**src/rtl/sdram_port_arbiter_pkg.sv**
```systemverilog
// Shared definitions for the SDRAM command-port arbiter: FSM encodings,
// default bus widths (shared with the SDRAM controller) and a width helper.
package sdram_port_arbiter_pkg;

  localparam int DEF_W_ADDR = 24;
  localparam int DEF_W_LEN  = 4;

  typedef logic [1:0] arb_state_t;

  localparam arb_state_t ARB_IDLE  = 2'd0;
  localparam arb_state_t ARB_ISSUE = 2'd1;
  localparam arb_state_t ARB_BUSY  = 2'd2;

  // $clog2 that never collapses to a zero-width index (single-entry selectors)
  function automatic int clog2_min1(input int n);
    return (n > 1) ? $clog2(n) : 1;
  endfunction

endpackage

```
**src/rtl/sdram_port_arbiter_rr_sel.sv**
```systemverilog
// Rotating-priority encoder: first set bit of req at or after start,
// wrapping past N-1 back to 0. Pure combinational.
module rr_priority_sel
  import sdram_port_arbiter_pkg::*;
#(
  parameter  int N  = 4,
  localparam int SW = clog2_min1(N)
) (
  input  logic [N-1:0]  req,
  input  logic [SW-1:0] start,
  output logic [N-1:0]  gnt,
  output logic [SW-1:0] idx
);

  logic          found;
  int            pos;
  logic [SW-1:0] pos_s;

  always_comb begin
    gnt   = '0;
    idx   = '0;
    found = 1'b0;
    pos   = 0;
    pos_s = '0;
    for (int k = 0; k < N; k++) begin
      pos = int'(start) + k;
      if (pos >= N) pos = pos - N;
      pos_s = SW'(pos);
      if (!found && req[pos_s]) begin
        found      = 1'b1;
        gnt[pos_s] = 1'b1;
        idx        = pos_s;
      end
    end
  end

endmodule

```
**src/rtl/sdram_port_arbiter.sv**
```systemverilog
// Shares the SDRAM controller command port among N_PORTS masters with one
// transaction outstanding: port 0 fixed-high, others round-robin, starvation-bounded.
//
// state     | meaning
// ARB_IDLE  | arbitrate; on any request latch winner and command fields
// ARB_ISSUE | cmd_valid high, waiting for cmd_ready
// ARB_BUSY  | command accepted, waiting for cmd_done of the last beat
module sdram_port_arbiter
  import sdram_port_arbiter_pkg::*;
#(
  parameter int N_PORTS      = 3,
  parameter int W_ADDR       = DEF_W_ADDR,
  parameter int W_LEN        = DEF_W_LEN,
  parameter int STARVE_LIMIT = 64
) (
  input  logic                        clk,
  input  logic                        rst_n,
  input  logic [N_PORTS-1:0]          req_valid,
  output logic [N_PORTS-1:0]          req_ready,
  input  logic [N_PORTS-1:0]          req_write,
  input  logic [N_PORTS*W_ADDR-1:0]   req_addr,
  input  logic [N_PORTS*W_LEN-1:0]    req_len,
  output logic                        cmd_valid,
  input  logic                        cmd_ready,
  output logic                        cmd_write,
  output logic [W_ADDR-1:0]           cmd_addr,
  output logic [W_LEN-1:0]            cmd_len,
  input  logic                        cmd_done,
  output logic                        grant_valid,
  output logic [$clog2(N_PORTS)-1:0]  grant_id
);

  localparam int IDW = $clog2(N_PORTS);
  localparam int NSW = clog2_min1(N_PORTS - 1);
  localparam int CW  = $clog2(STARVE_LIMIT + 1);

  localparam logic [CW-1:0]  LIMIT     = CW'(STARVE_LIMIT);
  localparam logic [IDW-1:0] LAST_PORT = IDW'(N_PORTS - 1);
  localparam logic [IDW-1:0] FIRST_RR  = IDW'(1);

  arb_state_t        state_q, state_d;
  logic [IDW-1:0]    grant_id_q, grant_id_d;
  logic              cmd_write_q, cmd_write_d;
  logic [W_ADDR-1:0] cmd_addr_q, cmd_addr_d;
  logic [W_LEN-1:0]  cmd_len_q, cmd_len_d;
  logic [IDW-1:0]    rr_ptr_q, rr_ptr_d;
  logic [CW-1:0]     wait_q [N_PORTS];
  logic [CW-1:0]     wait_d [N_PORTS];

  logic [N_PORTS-1:0] starved;
  logic [N_PORTS-1:0] starve_gnt;
  logic [IDW-1:0]     starve_idx;
  logic [N_PORTS-2:0] norm_gnt;
  logic [NSW-1:0]     norm_idx;
  logic [NSW-1:0]     norm_start;
  logic [IDW-1:0]     win_id;
  logic               take;

  assign cmd_valid   = (state_q == ARB_ISSUE);
  assign grant_valid = (state_q != ARB_IDLE);
  assign grant_id    = grant_id_q;
  assign cmd_write   = cmd_write_q;
  assign cmd_addr    = cmd_addr_q;
  assign cmd_len     = cmd_len_q;
  assign take        = (state_q == ARB_IDLE) && (|req_valid);

  always_comb begin
    req_ready = '0;
    if (cmd_valid && cmd_ready) req_ready[grant_id_q] = 1'b1;
  end

  always_comb begin
    for (int i = 0; i < N_PORTS; i++) begin
      starved[i] = req_valid[i] && (wait_q[i] == LIMIT);
    end
  end

  // The normal selector only sees ports 1..N-1, so its pointer is rr_ptr-1.
  assign norm_start = NSW'(rr_ptr_q - FIRST_RR);

  rr_priority_sel #(.N(N_PORTS)) u_starve_sel (
    .req   (starved),
    .start (rr_ptr_q),
    .gnt   (starve_gnt),
    .idx   (starve_idx)
  );

  rr_priority_sel #(.N(N_PORTS - 1)) u_norm_sel (
    .req   (req_valid[N_PORTS-1:1]),
    .start (norm_start),
    .gnt   (norm_gnt),
    .idx   (norm_idx)
  );

  always_comb begin
    win_id = '0;
    if (|starve_gnt) begin
      win_id = starve_idx;
    end else if (!req_valid[0] && (|norm_gnt)) begin
      win_id = IDW'(norm_idx) + FIRST_RR;
    end
  end

  always_comb begin
    state_d     = state_q;
    grant_id_d  = grant_id_q;
    cmd_write_d = cmd_write_q;
    cmd_addr_d  = cmd_addr_q;
    cmd_len_d   = cmd_len_q;
    rr_ptr_d    = rr_ptr_q;
    case (state_q)
      ARB_IDLE: begin
        if (take) begin
          state_d     = ARB_ISSUE;
          grant_id_d  = win_id;
          cmd_write_d = req_write[win_id];
          cmd_addr_d  = req_addr[win_id*W_ADDR +: W_ADDR];
          cmd_len_d   = req_len[win_id*W_LEN +: W_LEN];
          if (win_id != '0) begin
            rr_ptr_d = (win_id == LAST_PORT) ? FIRST_RR : win_id + FIRST_RR;
          end
        end
      end
      ARB_ISSUE: begin
        if (cmd_ready) state_d = ARB_BUSY;
      end
      ARB_BUSY: begin
        if (cmd_done) state_d = ARB_IDLE;
      end
      default: state_d = ARB_IDLE;
    endcase
  end

  // The granted port does not age while its transaction is in flight.
  always_comb begin
    for (int i = 0; i < N_PORTS; i++) begin
      wait_d[i] = wait_q[i];
      if (take && (win_id == IDW'(i))) begin
        wait_d[i] = '0;
      end else if (req_valid[i] && !(grant_valid && (grant_id_q == IDW'(i))) &&
                   (wait_q[i] != LIMIT)) begin
        wait_d[i] = wait_q[i] + CW'(1);
      end
    end
  end

  always_ff @(posedge clk or negedge rst_n) begin
    if (!rst_n) begin
      state_q     <= ARB_IDLE;
      grant_id_q  <= '0;
      cmd_write_q <= 1'b0;
      cmd_addr_q  <= '0;
      cmd_len_q   <= '0;
      rr_ptr_q    <= FIRST_RR;
      for (int i = 0; i < N_PORTS; i++) wait_q[i] <= '0;
    end else begin
      state_q     <= state_d;
      grant_id_q  <= grant_id_d;
      cmd_write_q <= cmd_write_d;
      cmd_addr_q  <= cmd_addr_d;
      cmd_len_q   <= cmd_len_d;
      rr_ptr_q    <= rr_ptr_d;
      for (int i = 0; i < N_PORTS; i++) wait_q[i] <= wait_d[i];
    end
  end

endmodule
```
**config.mk**
```make
export PLATFORM = ihp-sg13g2
export DESIGN_NAME = sdram_port_arbiter
export DESIGN_NICKNAME = d
export VERILOG_FILES = /design/src/rtl/sdram_port_arbiter_pkg.sv /design/src/rtl/sdram_port_arbiter_rr_sel.sv /design/src/rtl/sdram_port_arbiter.sv
export SDC_FILE = /design/constraint.sdc
export NUM_CORES = 1
export LEC_CHECK = 0
export ABC_AREA = 1
export BUFFER_PORTS_ARGS = -buffer_cell sg13g2_buf_2
export CAP_MARGIN = 20
export CORE_ASPECT_RATIO = 1.25
export CORE_MARGIN = 35
export CORE_UTILIZATION = 56
export CTS_CLUSTER_SIZE = 5
export DETAILED_ROUTE_END_ITERATION = 10
export HOLD_SLACK_MARGIN = 0.1
export PLACE_DENSITY = 0.92
export SLEW_MARGIN = 20
export SYNTH_ARGS = -nofsm -noshare
export SYNTH_HDL_FRONTEND = slang
export SYNTH_SLANG_ARGS = --single-unit
```
**constraint.sdc**
```tcl
create_clock -name clk -period 3.7 [get_ports clk]
set_input_delay 0 -clock clk [delete_from_list [all_inputs] [get_ports clk]]
set_output_delay 0 -clock clk [all_outputs]
set_load 0.02 [all_outputs]
```
**ihp-sg13g2_excerpts/config.mk**
```make
# Some lines of ihp-sg13g2/config.mk
# The design's config.mk overrides what is set with ?=.
export DONT_USE_CELLS += \
sg13g2_lgcp_1 \
sg13g2_sighold \
sg13g2_slgcp_1 \
sg13g2_dfrbp_2
export MIN_ROUTING_LAYER    ?= Metal2
export MAX_ROUTING_LAYER    ?= Metal5
```
**ihp-sg13g2_excerpts/tech.lef**
```lef
# Some lines of ihp-sg13g2/lef/sg13g2_tech.lef
LAYER Metal2
  TYPE ROUTING ;
  DIRECTION VERTICAL ;
  PITCH 0.48 ;
  WIDTH 0.20 ;
END Metal2
LAYER Metal3
  TYPE ROUTING ;
  DIRECTION HORIZONTAL ;
  PITCH 0.42 ;
  WIDTH 0.20 ;
END Metal3
LAYER Metal4
  TYPE ROUTING ;
  DIRECTION VERTICAL ;
  PITCH 0.48 ;
  WIDTH 0.20 ;
END Metal4
LAYER Metal5
  TYPE ROUTING ;
  DIRECTION HORIZONTAL ;
  PITCH 0.42 ;
  WIDTH 0.20 ;
END Metal5
# Some lines of ihp-sg13g2/lef/sg13g2_stdcell.lef
SITE CoreSite
  CLASS CORE ;
  SIZE 0.48 BY 3.78 ;
END CoreSite
```
**ihp-sg13g2_excerpts/setRC.tcl**
```tcl
# Some lines of ihp-sg13g2/setRC.tcl
# kohm/um and pF/um, for estimates until the routed wires are extracted.
set_layer_rc -layer Metal2 -resistance 2.53519E-03 -capacitance 1.69121E-04
set_layer_rc -layer Metal3 -resistance 1.54329E-03 -capacitance 1.82832E-04
set_layer_rc -layer Metal4 -resistance 6.31424E-04 -capacitance 1.66454E-04
set_layer_rc -layer Metal5 -resistance 6.84051E-04 -capacitance 8.57431E-05
set_wire_rc -signal -resistance 2.07259E-03 -capacitance 1.73072E-04
set_wire_rc -clock -resistance 2.48603E-03 -capacitance 1.44812E-04
```
**ihp-sg13g2_excerpts/cells.lib**
```liberty
/* Excerpt of the cell library that the flow read, with its values unchanged. It holds, for a
   selection of cell families, the type with the most total area after synthesis (run 1). Some cells
   of the worst setup path after layout (run 1) are included. Delay tables are given for some arcs
   of that path, cut to the rows and columns near its slews and loads. Everything else is left out.
   */
/* ihp-sg13g2/lib/sg13g2_stdcell_typ_1p20V_25C.lib */
library (sg13g2_stdcell_typ_1p20V_25C) {
  delay_model : table_lookup;
  capacitive_load_unit (1,pf);
  leakage_power_unit : "1pW";
  time_unit : "1ns";
  voltage_unit : "1V";
  input_threshold_pct_fall : 50;
  input_threshold_pct_rise : 50;
  nom_temperature : 25;
  nom_voltage : 1.2;
  output_threshold_pct_fall : 50;
  output_threshold_pct_rise : 50;
  slew_lower_threshold_pct_fall : 20;
  slew_lower_threshold_pct_rise : 20;
  slew_upper_threshold_pct_fall : 80;
  slew_upper_threshold_pct_rise : 80;
  operating_conditions (sg13g2_stdcell_typ_1p20V_25C) {
    process : 1;
    temperature : 25;
    voltage : 1.2;
  }
  lu_table_template (TIMING_DELAY_7x7ds1) {
    variable_1 : input_net_transition;
    variable_2 : total_output_net_capacitance;
  }
  cell (sg13g2_buf_1) {
    area : 7.2576;
    pin (X) {
      direction : "output";
      function : "A";
      timing () {
        related_pin : "A";
        timing_sense : positive_unate;
        timing_type : combinational;
        cell_fall (TIMING_DELAY_7x7ds1) {
          index_1 ("0.174, 0.3294");
          index_2 ("0.001, 0.0234, 0.039, 0.0648");
          values ( \
            "0.105421, 0.163464, 0.198522, 0.256115", \
            "0.132725, 0.194589, 0.229552, 0.287209" \
          );
        }
      }
    }
    pin (A) {
      direction : "input";
      capacitance : 0.00226339;
      rise_capacitance : 0.00229273;
      fall_capacitance : 0.00223405;
    }
  }
  cell (sg13g2_dfrbpq_1) {
    area : 48.9888;
    cell_leakage_power : 510.516;
    pin (Q) {
      direction : "output";
      function : "IQ";
      timing () {
        related_pin : "CLK";
        timing_sense : non_unate;
        timing_type : rising_edge;
        cell_fall (TIMING_DELAY_7x7ds1) {
          index_1 ("0.0186, 0.0966");
          index_2 ("0.001, 0.0234");
          values ( \
            "0.154285, 0.209118", \
            "0.191894, 0.246853" \
          );
        }
      }
    }
    pin (CLK) {
      direction : "input";
      capacitance : 0.00276968;
      rise_capacitance : 0.00296935;
      fall_capacitance : 0.00253673;
    }
    pin (D) {
      direction : "input";
      capacitance : 0.00141962;
      rise_capacitance : 0.00140953;
      fall_capacitance : 0.00142972;
    }
    pin (RESET_B) {
      direction : "input";
      capacitance : 0.00508666;
      rise_capacitance : 0.00509659;
      fall_capacitance : 0.00507838;
    }
    ff (IQ,IQN) {
      clear : "RESET_B'";
      clocked_on : "CLK";
      next_state : "D";
    }
  }
  cell (sg13g2_dlygate4sd3_1) {
    area : 16.3296;
    pin (X) {
      direction : "output";
      function : "A";
      timing () {
        related_pin : "A";
        timing_sense : positive_unate;
        timing_type : combinational;
        cell_rise (TIMING_DELAY_7x7ds1) {
          index_1 ("0.0186, 0.0966");
          index_2 ("0.001, 0.0234, 0.039");
          values ( \
            "0.345051, 0.422955, 0.467798", \
            "0.385669, 0.463611, 0.508373" \
          );
        }
      }
    }
    pin (A) {
      direction : "input";
      capacitance : 0.00150175;
      rise_capacitance : 0.00148316;
      fall_capacitance : 0.00152035;
    }
  }
  cell (sg13g2_inv_1) {
    area : 5.4432;
    cell_leakage_power : 63.0032;
    pin (Y) {
      direction : "output";
      function : "!(A)";
    }
    pin (A) {
      direction : "input";
      capacitance : 0.00286745;
      rise_capacitance : 0.0029192;
      fall_capacitance : 0.00281571;
    }
  }
  cell (sg13g2_nand2_1) {
    area : 7.2576;
    cell_leakage_power : 81.2456;
    pin (Y) {
      direction : "output";
      function : "!(A*B)";
      timing () {
        related_pin : "A";
        timing_sense : negative_unate;
        timing_type : combinational;
        cell_fall (TIMING_DELAY_7x7ds1) {
          index_1 ("0.0186, 0.0966");
          index_2 ("0.001, 0.0234");
          values ( \
            "0.0301493, 0.124142", \
            "0.0529312, 0.165599" \
          );
        }
      }
    }
    pin (A) {
      direction : "input";
      capacitance : 0.00288593;
      rise_capacitance : 0.00292764;
      fall_capacitance : 0.00284422;
    }
    pin (B) {
      direction : "input";
      capacitance : 0.00297812;
      rise_capacitance : 0.00309603;
      fall_capacitance : 0.0028602;
    }
  }
  cell (sg13g2_nand3_1) {
    area : 9.072;
    pin (Y) {
      direction : "output";
      function : "!(A*B*C)";
      timing () {
        related_pin : "A";
        timing_sense : negative_unate;
        timing_type : combinational;
        cell_rise (TIMING_DELAY_7x7ds1) {
          index_1 ("0.0966, 0.174");
          index_2 ("0.001, 0.0234");
          values ( \
            "0.0492942, 0.132368", \
            "0.0610425, 0.166523" \
          );
        }
      }
    }
    pin (A) {
      direction : "input";
      capacitance : 0.00287977;
      rise_capacitance : 0.00291574;
      fall_capacitance : 0.0028438;
    }
    pin (B) {
      direction : "input";
      capacitance : 0.00300949;
      rise_capacitance : 0.00311491;
      fall_capacitance : 0.00290407;
    }
    pin (C) {
      direction : "input";
      capacitance : 0.00297917;
      rise_capacitance : 0.00310025;
      fall_capacitance : 0.00285809;
    }
  }
  cell (sg13g2_nor2_2) {
    area : 10.8864;
    pin (Y) {
      direction : "output";
      function : "!(A+B)";
      timing () {
        related_pin : "A";
        timing_sense : negative_unate;
        timing_type : combinational;
        cell_rise (TIMING_DELAY_7x7ds1) {
          index_1 ("0.0186, 0.0966, 0.174");
          index_2 ("0.001, 0.0234");
          values ( \
            "0.0393946, 0.106203", \
            "0.0627281, 0.136898", \
            "0.0745904, 0.16073" \
          );
        }
      }
    }
    pin (A) {
      direction : "input";
      capacitance : 0.00580332;
      rise_capacitance : 0.0057576;
      fall_capacitance : 0.00584904;
    }
    pin (B) {
      direction : "input";
      capacitance : 0.00560432;
      rise_capacitance : 0.00575112;
      fall_capacitance : 0.00545751;
    }
  }
  cell (sg13g2_nor2b_1) {
    area : 9.072;
    pin (Y) {
      direction : "output";
      function : "!(A+!B_N)";
      timing () {
        related_pin : "A";
        timing_sense : negative_unate;
        timing_type : combinational;
        cell_rise (TIMING_DELAY_7x7ds1) {
          index_1 ("0.0186, 0.0966");
          index_2 ("0.001, 0.0234");
          values ( \
            "0.035322, 0.168088", \
            "0.0582541, 0.20336" \
          );
        }
      }
    }
    pin (A) {
      direction : "input";
      capacitance : 0.00292348;
      rise_capacitance : 0.00299738;
      fall_capacitance : 0.00284958;
    }
    pin (B_N) {
      direction : "input";
      capacitance : 0.00226593;
      rise_capacitance : 0.00229613;
      fall_capacitance : 0.00223574;
    }
  }
}
```
After elaboration in Yosys (flattened, before gate mapping):

Cells that the tools add are included.

* word-level logic and storage cells: 166
* output and inout port bits: 36
* bits in registers: 56

* muxes and demuxes: 56
* bitwise operators: 3
* eq/ne operators: 15
* magnitude comparators: 18
* reductions and logical operators: 48
* shifts and indexed selects: 2
* add/subtract/negate cells: 14
* multipliers: 1

Operator list (number)
* 72-bit by 8-bit indexed part select with 24-bit output: 1
* 7-bit 2-to-1 mux: 6
* 2-bit 2-to-1 mux: 14
* 1-bit logical AND: 27
* 7-bit by 1-bit adder with 7-bit output, second input constant: 3
* 7-bit equality test, second input constant: 3
* 1-bit 2-to-1 mux: 21
* 7-bit != test, second input constant: 3
* 2-bit by 3-bit less-than comparator with 1-bit output, second input constant: 5
* 3-bit 2-to-1 mux: 4
* 12-bit by 5-bit indexed part select with 4-bit output: 1
* 2-bit nonzero test: 5
* 1-bit binary-select mux with 2-bit select: 4
* 1-bit demux with 2-bit select: 4
* 2-bit by 1-bit >= comparator with 1-bit output, second input constant: 4
* 1-bit zero test: 7
* 2-bit by 1-bit equality test with 1-bit output, second input constant: 3
* 2-bit equality test, second input constant: 3
* 3-bit by 2-bit >= comparator with 1-bit output, second input constant: 2
* 2-bit zero test: 3
* 3-bit OR: 2
* 2-bit case mux with 3 select lines: 1
* 3-bit AND reduction: 2
* 3-bit OR reduction: 2
* other kinds (18): 27

Logic depth before layout (Yosys ltp):

Gate-level depths: netlist (run 1).

* depth in word-level cells: 17
* gate-level depth with buffers: 18
* depth with buffers taken out: 17

Cells and area by module:

From an unflattened synthesis (run 1), not the netlist that was laid out.

* cells, all modules: 516
* area, all modules: 6800.3 µm²

By module, submodules not included
* sdram_port_arbiter: area an instance 6415.7 µm², cells an instance 472, sequential area each 2743.4 µm², times used 1
* rr_priority_sel at u_starve_sel: area an instance 332.0 µm², cells an instance 38, sequential area each 0.0 µm², times used 1
* rr_priority_sel at u_norm_sel: area an instance 52.6 µm², cells an instance 6, sequential area each 0.0 µm², times used 1

Worst setup path after synthesis (run 1):

OpenSTA, ideal clock, no wires.

* path kind: reg-to-reg
* start: register rr_ptr_q[0]
* end: register cmd_addr_q[10] (netlist: cmd_addr[10])
* library setup time: 0.119 ns
* setup slack: 2.304 ns
* cell stages (with the launch flop): 17
* buffers on the path: 3
* arrival time: 1.277 ns
* required time: 3.581 ns
* path through: dfrbpq_1 -> nand2_2 -> inv_2 -> nor2_2 -> nand3_1 -> nand3_1 -> buf_2 -> nor2_1 -> nand3_1 -> nand3_1 -> nand2_2 -> nor2_1 -> buf_4 -> buf_8 -> nand2_1 -> nand3_1 -> nand2_1

* word-level cells in the longest chain between the ends: 16
* elaborated cells on any way between the ends: 84

Ends and longest elaborated chain
* from (decl): line sdram_port_arbiter.sv:46 `logic [IDW-1:0] rr_ptr_q, rr_ptr_d;`
* from (signal assigned): line sdram_port_arbiter.sv:162 `rr_ptr_q <= rr_ptr_d;`
* parallel branches: the longest is 13 deep, another holds 2-bit by 1-bit adder with 3-bit output
* 2-bit 2-to-1 mux *: line sdram_port_arbiter.sv:97 `if (|starve_gnt) begin`
* 2-bit by 2-bit multiplier with 4-bit output *: line sdram_port_arbiter.sv:117 `cmd_addr_d = req_addr[win_id*W_ADDR +: W_ADDR];`
* 72-bit by 8-bit indexed part select with 24-bit output *: line sdram_port_arbiter.sv:117
* to (signal assigned): line sdram_port_arbiter.sv:160 `cmd_addr_q <= cmd_addr_d;`
* to (decl): line sdram_port_arbiter.sv:44 `logic [W_ADDR-1:0] cmd_addr_q, cmd_addr_d;`

Every way passes the cells marked *. The select of a mux whose other input is x is not followed.
A chain may end at the register's enable or synchronous reset.

Worst setup path in the final report (run 1):

* start: register wait_q[5] (netlist bit)
* end: register cmd_addr_q[0] (netlist: cmd_addr[0])

* word-level cells in the longest chain between the ends: 15
* elaborated cells on any way between the ends: 26

Ends and longest elaborated chain
* from (decl): line sdram_port_arbiter.sv:47 `logic [CW-1:0] wait_q [N_PORTS];`
* 7-bit equality test *: line sdram_port_arbiter.sv:74 `starved[i] = req_valid[i] && (wait_q[i] == LIMIT);`
* 1-bit logical AND *: line sdram_port_arbiter.sv:74
* 1-bit binary-select mux with 2-bit select: line sdram_port_arbiter_rr_sel.sv:29 `if (!found && req[pos_s]) begin`
* 1-bit 2-to-1 mux (implied by the code): line sdram_port_arbiter_rr_sel.sv:29
* 1-bit 2-to-1 mux: line sdram_port_arbiter_rr_sel.sv:29
* 1-bit zero test: line sdram_port_arbiter_rr_sel.sv:29
* 1-bit logical AND: line sdram_port_arbiter_rr_sel.sv:29
* 1-bit 2-to-1 mux: line sdram_port_arbiter_rr_sel.sv:29
* 1-bit zero test: line sdram_port_arbiter_rr_sel.sv:29
* 1-bit logical AND: line sdram_port_arbiter_rr_sel.sv:29
* 3-bit 2-to-1 mux: line sdram_port_arbiter_rr_sel.sv:29
* 3-bit OR reduction: line sdram_port_arbiter.sv:97
* 2-bit 2-to-1 mux *: line sdram_port_arbiter.sv:97
* 2-bit by 2-bit multiplier with 4-bit output *: line sdram_port_arbiter.sv:117
* 72-bit by 8-bit indexed part select with 24-bit output *: line sdram_port_arbiter.sv:117

Mark *: on every way between the ends. The rest lies on a longest branch, timed or not. The select of a mux whose other input is x is not followed.

Cells and area after synthesis (run 1), for the excerpt's cell types:

Cells by type
* dfrbpq_1: number 56, area 2743.4 µm²
* nand2_1: number 140, area 1016.1 µm²
* inv_1: number 93, area 506.2 µm²
* nand3_1: number 46, area 417.3 µm²
* nor2_2: number 9, area 98.0 µm²
* buf_1: number 9, area 65.3 µm²
* nor2b_1: number 5, area 45.4 µm²
* other types (20): number 153, area 1397.1 µm²
* total: number 511, area 6288.7 µm²

Cell delays on the worst setup path of the routed design (run 1):

Loads are pin plus wire capacitance. Wire resistance can move a delay away from a plain table lookup.

* path kind: reg-to-reg
* launch clock arrival: 0.2318 ns

Arcs
* dfrbpq_1: timing arc CLK->Q, edge in and out rise->fall, input wire delay 0.0000 ns, slew at the input 0.0466 ns, fanout 3, load 0.0165 pF, cell delay 0.2058 ns
* nor2_1: timing arc B->Y, edge in and out fall->rise, input wire delay 0.0001 ns, slew at the input 0.0586 ns, fanout 1, load 0.0089 pF, cell delay 0.0958 ns
* nand2_1: timing arc A->Y, edge in and out rise->fall, input wire delay 0.0002 ns, slew at the input 0.0934 ns, fanout 1, load 0.0078 pF, cell delay 0.0861 ns
* nor2_2: timing arc A->Y, edge in and out fall->rise, input wire delay 0.0001 ns, slew at the input 0.0660 ns, fanout 3, load 0.0186 pF, cell delay 0.1094 ns
* nand3_1: timing arc A->Y, edge in and out rise->fall, input wire delay 0.0005 ns, slew at the input 0.0954 ns, fanout 3, load 0.0159 pF, cell delay 0.1671 ns
* nand2_1: timing arc A->Y, edge in and out fall->rise, input wire delay 0.0003 ns, slew at the input 0.1562 ns, fanout 1, load 0.0076 pF, cell delay 0.0824 ns
* nor2b_2: timing arc A->Y, edge in and out rise->fall, input wire delay 0.0001 ns, slew at the input 0.0690 ns, fanout 3, load 0.0110 pF, cell delay 0.0486 ns
* nand2_1: timing arc A->Y, edge in and out fall->rise, input wire delay 0.0000 ns, slew at the input 0.0359 ns, fanout 1, load 0.0036 pF, cell delay 0.0355 ns
* nor2b_1: timing arc A->Y, edge in and out rise->fall, input wire delay 0.0000 ns, slew at the input 0.0583 ns, fanout 1, load 0.0062 pF, cell delay 0.0475 ns
* nor2b_1: timing arc A->Y, edge in and out fall->rise, input wire delay 0.0001 ns, slew at the input 0.0333 ns, fanout 1, load 0.0057 pF, cell delay 0.0681 ns
* nand3_1: timing arc A->Y, edge in and out rise->fall, input wire delay 0.0001 ns, slew at the input 0.0658 ns, fanout 5, load 0.0268 pF, cell delay 0.2228 ns
* buf_1: timing arc A->X, edge in and out fall->fall, input wire delay 0.0003 ns, slew at the input 0.2375 ns, fanout 8, load 0.0335 pF, cell delay 0.1986 ns
* nand3_1: timing arc A->Y, edge in and out fall->rise, input wire delay 0.0000 ns, slew at the input 0.1108 ns, fanout 1, load 0.0096 pF, cell delay 0.0850 ns
* nand2_1: timing arc A->Y, edge in and out rise->fall, input wire delay 0.0002 ns, slew at the input 0.0732 ns, fanout 1, load 0.0040 pF, cell delay 0.0602 ns
* nand2_1: timing arc A->Y, edge in and out fall->rise, input wire delay 0.0000 ns, slew at the input 0.0487 ns, fanout 1, load 0.0026 pF, cell delay 0.0360 ns
* dlygate4sd3_1: timing arc A->X, edge in and out rise->rise, input wire delay 0.0000 ns, slew at the input 0.0312 ns, fanout 1, load 0.0045 pF, cell delay 0.3638 ns
* nand2_1: timing arc A->Y, edge in and out rise->fall, input wire delay 0.0001 ns, slew at the input 0.0398 ns, fanout 1, load 0.0056 pF, cell delay 0.0568 ns
* dlygate4sd3_1: timing arc A->X, edge in and out fall->fall, input wire delay 0.0001 ns, slew at the input 0.0495 ns, fanout 1, load 0.0056 pF, cell delay 0.3920 ns
* nand2_1: timing arc A->Y, edge in and out fall->rise, input wire delay 0.0001 ns, slew at the input 0.0440 ns, fanout 1, load 0.0066 pF, cell delay 0.0472 ns

* arrival time: 2.6428 ns
* required time: 3.8164 ns
* setup slack: 1.1736 ns

==> results of run 1 <==
-- worst max-delay path: cells and delay by family (launching register included) --
kind	cells	cell delay, ns
and+or+nand+nor	15	1.27
buffers and inverters	3	0.95
DFF	1	0.21
-- path summary, 6_finish.rpt --
path	startpoint	endpoint	slack, ns	cells after the start
max	wait_q[5]	cmd_addr[0]	1.17	18
min	req_valid[1]	wait_q[7]	0.14	5
max reg2reg	wait_q[5]	cmd_addr[0]	1.17	18
min reg2reg	cmd_addr[13]	cmd_addr[13]	0.30	2
max in group asynchronous	rst_n	wait_q[4]	2.59	5
min in group asynchronous	rst_n	cmd_addr[5]	0.33	2
-- logic make-up after synthesis --
group,count (synthesis),synth area share
flip-flops,56,0.436
buffers and inverters,113,0.109
AO/OA/AOI/OAI,45,0.0672
XOR/XNOR,6,0.0138
AND/OR/NAND/NOR,291,0.373
-- placed cells by master (no fill, tap or decap), types with 3 or more instances in the layout --
| cell type | n |
|---|---|
| nand2_1 | 140 |
| buf_2 | 129 |
| inv_1 | 93 |
| dlygate4sd3_1 | 67 |
| dfrbpq_1 | 56 |
| nand3_1 | 46 |
| nor2_1 | 44 |
| a21oi_1 | 38 |
| buf_1 | 31 |
| nand2b_1 | 20 |
| nor3_1 | 17 |
| nor2_2 | 9 |
| buf_4 | 9 |
| nor2b_1 | 5 |
| xnor2_1 | 5 |
| o21ai_1 | 4 |
| nand2_2 | 3 |
-- per-stage QoR --
step / worst slack [ns] / total power [mW]
4_1_cts: 1.29 / 2.56
6_report: 1.17 / 2.64
2_1_floorplan: 2.30 / 1.83
3_3_place_gp: 1.83 / 2.13
3_5_place_dp: 1.69 / 2.18
5_1_grt: 0.977 / 2.76
-- where the power goes --
group	internal (mW)	switching (mW)	total (mW)
clock	0.0899	0.129	0.219
combinational	0.492	0.628	1.12
sequential	1.19	0.114	1.30
total	1.77	0.871	2.64
-- sequential cells by signal (all words and copies together) (netlist names) --
name	flops
cmd_len	4
wait_q	21
cmd_write	1
grant_id	2
cmd_addr	24
rr_ptr_q	2
state_q	2
-- repair_timing --
item	in CTS	in global routing
setup buffers	0	0
gates resized for setup	0	0
endpoints found under the hold margin	33	0
hold buffers	67	0
-- metal layers --
metal   part of all wire  track usage  routed length (um)
Metal5            0.0011            0                  23
Metal4              0.11       0.0108                2310
Metal3              0.42        0.134                9070
Metal2              0.47        0.233               10200
-- layout make-up --
cell class | instances | share of cell area
multi-input combinational | 342 | 0.327
sequential | 56 | 0.314
timing repair buffer | 227 | 0.285
inverter | 95 | 0.0596
clock buffer | 9 | 0.0149
==> impl_metrics.sql, run 1 <==
INSERT INTO impl_metrics (metric_group, metric, value, unit) VALUES
('synthesis', 'synth_largest_type_area_fraction', '0.436', ''),
('synthesis', 'synthesized_area_divided_by_synthesized_cell_count', '12.3', 'um^2'),
('clock_tree', 'ctsHtreeMaxLevel', '3', ''),
('setup_path', 'timing.critical_path.to_type', 'register', ''),
('cells_and_area', 'stdcell_count', '729', ''),
('routing', 'finalWirelength', '21.6', 'mm'),
('synthesis', 'synthCells', '511', ''),
('sta', 'finalHoldViolations', '0', ''),
('worst_hold_path', 'path_category_of_the_worst_min_delay_check', 'input pin to register', ''),
('routing', 'routed_wire_length_per_instance', '29.7', 'um'),
('sta', 'clock_skew', '0.00845', 'ns'),
('clock_tree', 'ctsLongestPathBuffers', '2', ''),
('clock_tree', 'clk_latency', '0.24', 'ns'),
('synthesis', 'cell_with_the_most_instances_after_synthesis', 'nand2_1', ''),
('sta', 'timing.final.crit_period', '2.53', 'ns'),
('floorplanning', 'floorplan.core_area', '10700', 'um^2'),
('global_routing', 'gr-total-overflow', '0', ''),
('setup_path', 'path_max_fanout', '8', ''),
('cells_and_area', 'layout.cell_area.non_filler', '8740', 'um^2'),
('synthesis', 'syn_area', '6290', 'um^2'),
('global_routing', 'global_route_wire_length_before_repair', '31.5', 'mm'),
('setup_path', 'setup.worst_path.class', 'register to register', ''),
('floorplanning', 'design.die.area', '31100', 'um^2'),
('power', 'power.ir.vdd_worst', '7.62', 'mV'),
('cells_and_area', 'number_of_fill_cells_in_the_layout', '367', ''),
('clock_tree', 'numClockSinks', '56', ''),
('setup_path', 'critical_path.most_common_cell', 'nand2_1', ''),
('setup_path', 'cp_slowest_cell', 'dlygate4sd3_1', ''),
('synthesis', 'post_synth_main_area_contributors', 'dfrbpq_1 44%, nand2_1 16%, inv_1 8.0%', ''),
('floorplanning', 'design.portCount', '130', ''),
('floorplanning', 'die_w', '165', 'um'),
('floorplanning', 'std_cell_rows', '30', ''),
('cells_and_area', 'ff_latch_area', '2740', 'um^2'),
('synthesis', 'synth.ff_latch_count', '56', ''),
('synthesis', 'netlist.top_cell.by_area', 'dfrbpq_1', ''),
('floorplanning', 'nWellTaps', '0', ''),
('routing', 'drt_first_iter_violations', '390', ''),
('routing', 'detailroute.via_count', '4436', ''),
('routing', 'drt.antenna.violating_nets', '0', ''),
('synthesis', 'yosys_warnings', '1', ''),
('global_routing', 'grt_antenna_before_repair', '0', ''),
('sta', 'finalSetupViolations', '0', ''),
('run', 'timing.max_cap.violations', '0', ''),
('setup_path', 'worstPathCellList', 'nor2_1 -> nand2_1 -> nor2_2 -> nand3_1 -> nand2_1 -> nor2b_2 -> nand2_1 -> nor2b_1 -> nor2b_1 -> nand3_1 -> buf_1 -> nand3_1 -> nand2_1 -> nand2_1 -> dlygate4sd3_1 -> nand2_1 -> dlygate4sd3_1 -> nand2_1', ''),
('synthesis', 'netlist_top_cells_count', '140 x nand2_1, 93 x inv_1, 56 x dfrbpq_1', ''),
('placement', 'io_buffer_count', '129', ''),
('cells_and_area', 'antenna_cells_inserted', '0', ''),
('power', 'power.density', '302', 'nW/um^2'),
('setup_path', 'required', '3.82', 'ns'),
('placement', 'placement.cell_area', '7520', 'um^2'),
('floorplanning', 'start_util', '0.586', ''),
('setup_path', 'start_kind', 'register', ''),
('sta', 'final.setup.tns', '0', 'ns'),
('synthesis', 'synth_top_flop_cell', 'dfrbpq_1', ''),
('cells_and_area', 'finish.utilization', '0.815', ''),
('cells_and_area', 'nNetsFinal', '825', ''),
('sta', 'final_hold_slack', '0.143', 'ns'),
('power', 'leakage', '208', 'nW'),
('clock_tree', 'cts_buffers', '9', ''),
('sta', 'timing_worst_slew_pin_value', '0.253', 'ns'),
('placement', 'place_hpwl', '14.3', 'mm'),
('routing', 'post-route-drc-count', '0', ''),
('global_routing', 'grt_use_total', '0.0919', ''),
('status', 'status', 'completed', ''),
('sta', 'slew_violations', '0', ''),
('synthesis', 'post_synth_num_cell_types', '27', ''),
('cells_and_area', 'fraction_of_final_layout_cells_sized_beyond_drive_strength_1', '0.215', ''),
('placement', 'dp_cells', '653', ''),
('sta', 'grt_setup_unrepaired', 'no', ''),
('synthesis', 'synth.yosys.seq_area_share', '0.436', ''),
('sta', 'max-slew-margin-rel', '0.899', '');
Power figures use the tool's default switching activity.
==> inputs of run 2 (changes only) <==
Settings changed: ABC_AREA 1 to 0, CORE_UTILIZATION 56 to 51, PLACE_DENSITY 0.92 to 0.87.
Clock period 3.7 ns to 2.6 ns, I/O delays scaled along.
==> impl_metrics.sql, run 2 <==
INSERT INTO impl_metrics (metric_group, metric, value, unit) VALUES
('status', 'status', 'completed', ''),
('sta', 'grt_setup_unrepaired', 'no', ''),
('sta', 'final_min_period_over_clock_period', '0.876', ''),
('routing', 'detailroute.via_count', '3998', ''),
('setup_path', 'start_kind', 'register', ''),
('setup_path', 'setup.worst_path.class', 'register to register', ''),
('power', 'comb_power_frac', '0.441', ''),
('synthesis', 'cell_with_the_most_instances_after_synthesis', 'nor4_1', ''),
('synthesis', 'synthesized_area_divided_by_synthesized_cell_count', '16.2', 'um^2'),
('cells_and_area', 'commonest_non_fill_non_tap_cell_in_the_layout', 'buf_2', ''),
('synthesis', 'post_synth_num_cell_types', '30', ''),
('routing', 'routed_wire_length_per_instance', '34.9', 'um'),
('synthesis', 'synth_comb_area_leader', 'simple AND/OR/NAND/NOR gates', ''),
('global_routing', 'grt_pass1_vias', '3816', ''),
('cells_and_area', 'layout.cell_area.non_filler', '8160', 'um^2'),
('placement', 'placement.cell_area', '7000', 'um^2'),
('synthesis', 'synth_xor_xnor_area_share', '0.0458', ''),
('sta', 'max-slew-margin-rel', '0.884', ''),
('routing', 'maxUsedRoutingLayer', 'Metal5', ''),
('sta', 'clock_skew', '0.00809', 'ns'),
('floorplanning', 'floorplan.core_area', '10700', 'um^2'),
('sta', 'final_hold_slack', '0.173', 'ns'),
('synthesis', 'synth_largest_type_area_fraction', '0.480', ''),
('run', 'timing.max_cap.violations', '0', ''),
('global_routing', 'gr-total-overflow', '0', ''),
('setup_path', 'timing.critical_path.to_type', 'register', ''),
('synthesis', 'synthCells', '353', ''),
('clock_tree', 'post_cts_resize_count', '0', ''),
('sta', 'clock.fmax', '439', 'MHz'),
('routing', 'dr_wl_metal3', '8.58', 'mm'),
('sta', 'finalHoldViolations', '0', ''),
('cells_and_area', 'stdcell_count', '574', ''),
('global_routing', 'global_route_wire_length_before_repair', '29.1', 'mm'),
('clock_tree', 'clk_latency', '0.24', 'ns'),
('sta', 'timing_worst_slew_pin_value', '0.290', 'ns'),
('sta', 'finalSetupViolations', '0', ''),
('global_routing', 'grt_antenna_before_repair', '0', ''),
('power', 'power.ir.vdd_worst', '4.30', 'mV'),
('power', 'p_seq_frac', '0.479', ''),
('routing', 'post-route-drc-count', '0', ''),
('floorplanning', 'die_height', '188', 'um'),
('floorplanning', 'std_cell_rows', '30', ''),
('cells_and_area', 'fraction_of_final_layout_cells_sized_beyond_drive_strength_1', '0.260', ''),
('synthesis', 'muxShareOfSynthArea', '0.00636', ''),
('placement', 'gp_routability_congestion', '0.605', ''),
('floorplanning', 'design.portCount', '130', ''),
('synthesis', 'synth-compound-area-share', '0.0359', ''),
('setup_path', 'crit-reg2reg-capture', 'cmd_addr[8]', ''),
('worst_hold_path', 'path_category_of_the_worst_min_delay_check', 'input pin to register', ''),
('routing', 'via_density_per_instance', '6.97', ''),
('floorplanning', 'die_w', '165', 'um'),
('synthesis', 'syn_area', '5710', 'um^2'),
('clock_tree', 'clkTransAtPathRegs', '0.05', 'ns'),
('synthesis', 'netlist_top_cells_count', '83 x nor4_1, 56 x dfrbpq_1, 47 x nor2_1', ''),
('routing', 'detail_route.first_pass.iterations', '4', ''),
('routing', 'drt.antenna.violating_nets', '0', ''),
('routing', 'drt_first_iter_violations', '439', ''),
('power', 'internal-power', '2.61', 'mW'),
('placement', 'dp_cells', '502', ''),
('setup_path', 'required', '2.72', 'ns'),
('power', 'switching_share', '0.315', ''),
('clock_tree', 'hold_buffers', '63', ''),
('power', 'leakage', '243', 'nW'),
('setup_path', 'worstReg2RegStart', 'wait_q[4]', ''),
('power', 'clockPowerShare', '0.080', ''),
('synthesis', 'post_synth_main_area_contributors', 'dfrbpq_1 48%, nor4_1 16%, nor2_1 6.0%', ''),
('setup_path', 'rrSetupSlack', '0.32', 'ns'),
('setup_path', 'r2r.worst_path.cells', '9', ''),
('global_routing', 'grt_use_total', '0.0851', ''),
('floorplanning', 'design.die.area', '31000', 'um^2'),
('sta', 'final.setup.tns', '0', 'ns'),
('synthesis', 'yosys_warnings', '1', ''),
('placement', 'place_hpwl', '14.1', 'mm'),
('clock_tree', 'ctsHtreeMaxLevel', '3', ''),
('cells_and_area', 'largest_register_ffs', '24', ''),
('worst_hold_path', 'hold_path.startpoint', 'req_valid[0]', ''),
('setup_path', 'path_max_fanout', '8', ''),
('worst_hold_path', 'hold-path-cell-count', '6', ''),
('global_routing', 'pin_count_of_the_biggest_net_entering_global_routing', '9', ''),
('cells_and_area', 'antenna_cells_inserted', '0', ''),
('synthesis', 'netlist.top_cell.by_area', 'dfrbpq_1', ''),
('floorplanning', 'start_util', '0.532', ''),
('synthesis', 'synthSimpleGateAreaFrac', '0.384', ''),
('power', 'post-layout-total-power', '3.81', 'mW'),
('synthesis', 'synth.ff_latch_count', '56', ''),
('cells_and_area', 'area_growth_syn_to_layout', '43.0', '%'),
('sta', 'slew_violations', '0', ''),
('routing', 'wl_metal2', '9.07', 'mm'),
('clock_tree', 'cts_tree', 'done', ''),
('placement', 'io_buffer_count', '129', ''),
('routing', 'detailroute.wirelength.metal4', '2.33', 'mm'),
('worst_hold_path', 'worstHoldEndpoint', 'wait_q[15]', ''),
('clock_tree', 'ctsLongestPathBuffers', '2', ''),
('routing', 'finalWirelength', '20.0', 'mm'),
('setup_path', 'worstPathArrival', '2.40', 'ns'),
('clock_tree', 'cts_buffers', '9', ''),
('synthesis', 'synth_nets', '447', ''),
('floorplanning', 'nWellTaps', '0', ''),
('synthesis', 'synth.yosys.seq_area_share', '0.480', ''),
('synthesis', 'synth_top_flop_cell', 'dfrbpq_1', ''),
('clock_tree', 'cts_setup_buffers', '0', ''),
('clock_tree', 'clock_tree.root_cell', 'buf_4', ''),
('sta', 'timing.final.crit_period', '2.28', 'ns'),
('power', 'power.density', '467', 'nW/um^2'),
('sta', 'drv_fanout', '0', ''),
('power', 'power_switching', '1.20', 'mW'),
('clock_tree', 'numClockSinks', '56', ''),
('cells_and_area', 'most-common-layout-cells', '129 x buf_2, 83 x nor4_1, 63 x dlygate4sd3_1', ''),
('cells_and_area', 'nNetsFinal', '670', '');
## run 2: cell types whose count changed after synthesis, moves of 6 or more
cell	change
a21oi_1	-27
and4_1	+6
buf_1	+12
inv_1	-87
nand2_1	-129
nand2b_1	-13
nand3_1	-41
nor2_2	-7
nor3_1	+14
nor4_1	+83
nor4_2	+7
xor2_1	+8
## run 2: cell type report
| class | count | area (um^2) |
|---|---|---|
| multi-input cells | 261 | 2690 |
| repair buffers | 242 | 2560 |
| fillers | 364 | 2560 |
| flip-flops and latches | 56 | 2740 |
| inverters | 6 | 32.7 |
| clock buffers | 9 | 131 |
## run 2: how the worst max path moves through the flow
stage / depth (start not counted) / slack (ns) / from / to
floorplan: 8 / 1.30 / wait_q[14] / cmd_addr[6]
global placement: 8 / 0.98 / wait_q[14] / cmd_addr[8]
detailed placement: 8 / 0.90 / wait_q[14] / cmd_addr[7]
CTS: 9 / 0.53 / wait_q[14] / cmd_addr[9]
global route: 9 / 0.25 / wait_q[3] / cmd_addr[8]
finish: 9 / 0.32 / wait_q[4] / cmd_addr[8]
## run 2: routing by layer
metal,up-vias,global-route usage
Metal1,1795,-
Metal2,1864,0.208
Metal3,333,0.130
Metal4,6,0.0111
Metal5,-,0
## run 2: stage by stage
stage,util,setup WS [ns]
after floorplan,-,1.30
after global routing,0.761,0.252
final,0.761,0.322
after detailed placement,0.653,0.904
after CTS,0.761,0.531
after global placement,0.653,0.982
## run 2: power by group through the flow
stage / Combinational (mW) / Clock (mW) / Sequential, mW
global route: 1.79 / 0.339 / 1.84
floorplan: 0.643 / 0 / 1.91
finish: 1.68 / 0.307 / 1.82
CTS: 1.61 / 0.306 / 1.80
global placement: 1.21 / 0 / 1.80
detailed placement: 1.25 / 0 / 1.82
## run 2: cell families (layout without fill, tap and decap cells)
group	after synthesis	count (layout)
AO/OA/AOI/OAI	21	21
XOR/XNOR	18	18
buffers and inverters	36	257
flip-flops	56	56
multiplexers	2	2
AND/OR/NAND/NOR	220	220
## run 2: critical path, stage by stage (launching register included)
cell	delay, ns
dfrbpq_1	0.23
nor4_2	0.21
nand3_1	0.14
a22oi_1	0.25
buf_1	0.23
buf_1	0.19
buf_1	0.21
nor4_1	0.10
nor4_1	0.19
dlygate4sd3_1	0.42
==> inputs of run 3 (changes only) <==
Settings changed: CORE_UTILIZATION 51 to 52, CTS_BUF_LIST set to sg13g2_buf_2, PLACE_DENSITY 0.87 to 0.89.
==> impl_metrics.sql, run 3 (same netlist as run 2, synthesis figures left out) <==
INSERT INTO impl_metrics (metric_group, metric, value, unit) VALUES
('routing', 'wl_metal2', '9.92', 'mm'),
('placement', 'dp_cells', '503', ''),
('clock_tree', 'cts_buffers', '9', ''),
('cells_and_area', 'area_growth_syn_to_layout', '42.2', '%'),
('sta', 'final_min_period_over_clock_period', '0.955', ''),
('floorplanning', 'floorplan.core_area', '10600', 'um^2'),
('floorplanning', 'start_util', '0.538', ''),
('floorplanning', 'die_w', '164', 'um'),
('clock_tree', 'clock_tree.root_cell', 'buf_2', ''),
('placement', 'io_buffer_count', '129', ''),
('setup_path', 'critical_path.most_common_cell', 'buf_1', ''),
('floorplanning', 'die_height', '187', 'um'),
('sta', 'timing_worst_slew_pin_value', '0.337', 'ns'),
('status', 'status', 'completed', ''),
('routing', 'finalWirelength', '21.2', 'mm'),
('cells_and_area', 'commonest_non_fill_non_tap_cell_in_the_layout', 'buf_2', ''),
('clock_tree', 'clkTransAtPathRegs', '0.08', 'ns'),
('clock_tree', 'clk_latency', '0.27', 'ns'),
('power', 'power.density', '466', 'nW/um^2'),
('global_routing', 'grt_antenna_before_repair', '0', ''),
('global_routing', 'groute.layer.metal4.usage', '0.0102', ''),
('setup_path', 'slowest_delay', '0.44', 'ns'),
('routing', 'detail_route.first_pass.iterations', '5', ''),
('setup_path', 'timing.critical_path.to_type', 'register', ''),
('power', 'leakage', '230', 'nW'),
('cells_and_area', 'nNetsFinal', '671', ''),
('clock_tree', 'cts_setup_buffers', '0', ''),
('sta', 'final_hold_slack', '0.121', 'ns'),
('placement', 'gp_routability_congestion', '0.612', ''),
('floorplanning', 'std_cell_rows', '30', ''),
('clock_tree', 'ctsLongestPathBuffers', '2', ''),
('setup_path', 'cp_slowest_cell', 'dlygate4sd3_1', ''),
('sta', 'clock_skew', '0.0128', 'ns'),
('routing', 'drt.antenna.violating_nets', '0', ''),
('routing', 'detailroute.wirelength.metal4', '2.32', 'mm'),
('cells_and_area', 'ff_latch_area', '2740', 'um^2'),
('cells_and_area', 'multi_input_comb_area', '2690', 'um^2'),
('sta', 'clock.fmax', '403', 'MHz'),
('sta', 'grt_setup_unrepaired', 'no', ''),
('worst_hold_path', 'path_category_of_the_worst_min_delay_check', 'input pin to register', ''),
('clock_tree', 'ctsHtreeMaxLevel', '3', ''),
('sta', 'max-slew-margin-rel', '0.866', ''),
('routing', 'drt_first_iter_violations', '398', ''),
('setup_path', 'worstPathCellList', 'nor4_2 -> nand3_1 -> a22oi_1 -> buf_1 -> buf_1 -> buf_1 -> nor4_1 -> nor4_1 -> dlygate4sd3_1', ''),
('cells_and_area', 'stdcell_count', '575', ''),
('run', 'timing.max_cap.violations', '0', ''),
('global_routing', 'global_route_wire_length_before_repair', '30.8', 'mm'),
('placement', 'place_hpwl', '13.9', 'mm'),
('routing', 'detailroute.via_count', '4182', ''),
('setup_path', 'setup.worst_path.class', 'register to register', ''),
('clock_tree', 'cts_tree', 'done', ''),
('routing', 'post-route-drc-count', '0', ''),
('setup_path', 'path_max_fanout', '8', ''),
('cells_and_area', 'number_of_fill_cells_in_the_layout', '390', ''),
('routing', 'via_density_per_instance', '7.27', ''),
('setup_path', 'critPathTopFamily', 'buffers and inverters', ''),
('global_routing', 'globalRoutemetal3Util', '0.135', ''),
('global_routing', 'grt_pass1_vias', '3968', ''),
('sta', 'final.setup.tns', '0', 'ns'),
('floorplanning', 'design.die.area', '30600', 'um^2'),
('global_routing', 'globalRoutemetal2Util', '0.239', ''),
('cells_and_area', 'largest_register_ffs', '24', ''),
('sta', 'slew_violations', '0', ''),
('global_routing', 'grt_use_total', '0.0927', ''),
('global_routing', 'top_usage_layer', 'Metal2', ''),
('cells_and_area', 'layout.cell_area.non_filler', '8120', 'um^2'),
('routing', 'routed_wire_length_per_instance', '36.9', 'um'),
('floorplanning', 'design.portCount', '130', ''),
('clock_tree', 'numClockSinks', '56', ''),
('floorplanning', 'nWellTaps', '0', ''),
('power', 'power.ir.vdd_worst', '7.93', 'mV'),
('sta', 'drv_fanout', '0', ''),
('sta', 'finalSetupViolations', '0', ''),
('cells_and_area', 'antenna_cells_inserted', '0', ''),
('sta', 'timing.final.crit_period', '2.48', 'ns'),
('global_routing', 'gr-total-overflow', '0', ''),
('setup_path', 'worstPathBufferInverterCount', '4', ''),
('routing', 'dr_wl_metal3', '8.93', 'mm'),
('global_routing', 'pin_count_of_the_biggest_net_entering_global_routing', '9', ''),
('cells_and_area', 'most-common-layout-cells', '138 x buf_2, 83 x nor4_1, 63 x dlygate4sd3_1', ''),
('cells_and_area', 'fraction_of_final_layout_cells_sized_beyond_drive_strength_1', '0.259', ''),
('placement', 'placement.cell_area', '7010', 'um^2'),
('setup_path', 'required', '2.75', 'ns'),
('setup_path', 'start_kind', 'register', ''),
('sta', 'finalHoldViolations', '0', ''),
('setup_path', 'worstPathArrival', '2.64', 'ns');
[run 3: cell count changes in the layout (fill, tap and decap cells not counted), sizes merged]
cell,delta
buf,+1
[run 3: layout make-up]
class | instances | area share
clock buffer | 9 | 0.0101
timing repair buffer | 243 | 0.316
multi-input combinational | 261 | 0.332
inverter | 6 | 0.00402
sequential | 56 | 0.338
[run 3: metrics by stage]
step | setup slack [ns] | utilization | power [mW]
floorplan | 1.30 | - | 2.55
global placement | 0.953 | 0.661 | 3.01
detailed placement | 0.817 | 0.661 | 3.06
CTS | 0.433 | 0.765 | 3.65
global route | 0.0229 | 0.765 | 3.95
finish | 0.117 | 0.765 | 3.78
[run 3: final timing paths]
| check | start | end | slack [ns] | cells after the start |
|---|---|---|---|---|
| worst max-delay path | wait_q[1] | cmd_addr[23] | 0.12 | 9 |
| worst min-delay path | req_valid[0] | wait_q[15] | 0.12 | 6 |
| worst max register to register | wait_q[1] | cmd_addr[23] | 0.12 | 9 |
| worst min register to register | wait_q[6] | wait_q[6] | 0.34 | 2 |
| max in group asynchronous | rst_n | wait_q[15] | 1.48 | 5 |
| min in group asynchronous | rst_n | cmd_addr[7] | 0.34 | 2 |
[run 3: worst register-to-register path: cells and delay by family, from the launching register on]
kind / cells / stage delay (ns)
AO/OA/AOI/OAI: 1 / 0.32
buffers and inverters: 4 / 1.05
AND/OR/NAND/NOR: 4 / 0.76
flip-flops: 1 / 0.25
[run 3: layer usage]
metal / vias up / part of all wire
Metal1: 1794 / -
Metal2: 1978 / 0.47
Metal3: 396 / 0.42
Metal4: 14 / 0.11
Metal5: - / 0.0024
[run 3: report_power, final]
group	internal (mW)	total [mW]	switching [mW]
logic	0.843	1.72	0.873
registers	1.63	1.82	0.193
clock network	0.0691	0.241	0.172
[run 3: timing repair]
| action | 4_1_cts | 5_1_grt |
|---|---|---|
| hold buffers | 63 | 0 |
| resized for setup | 0 | 0 |
| hold endpoints to repair | 38 | 0 |
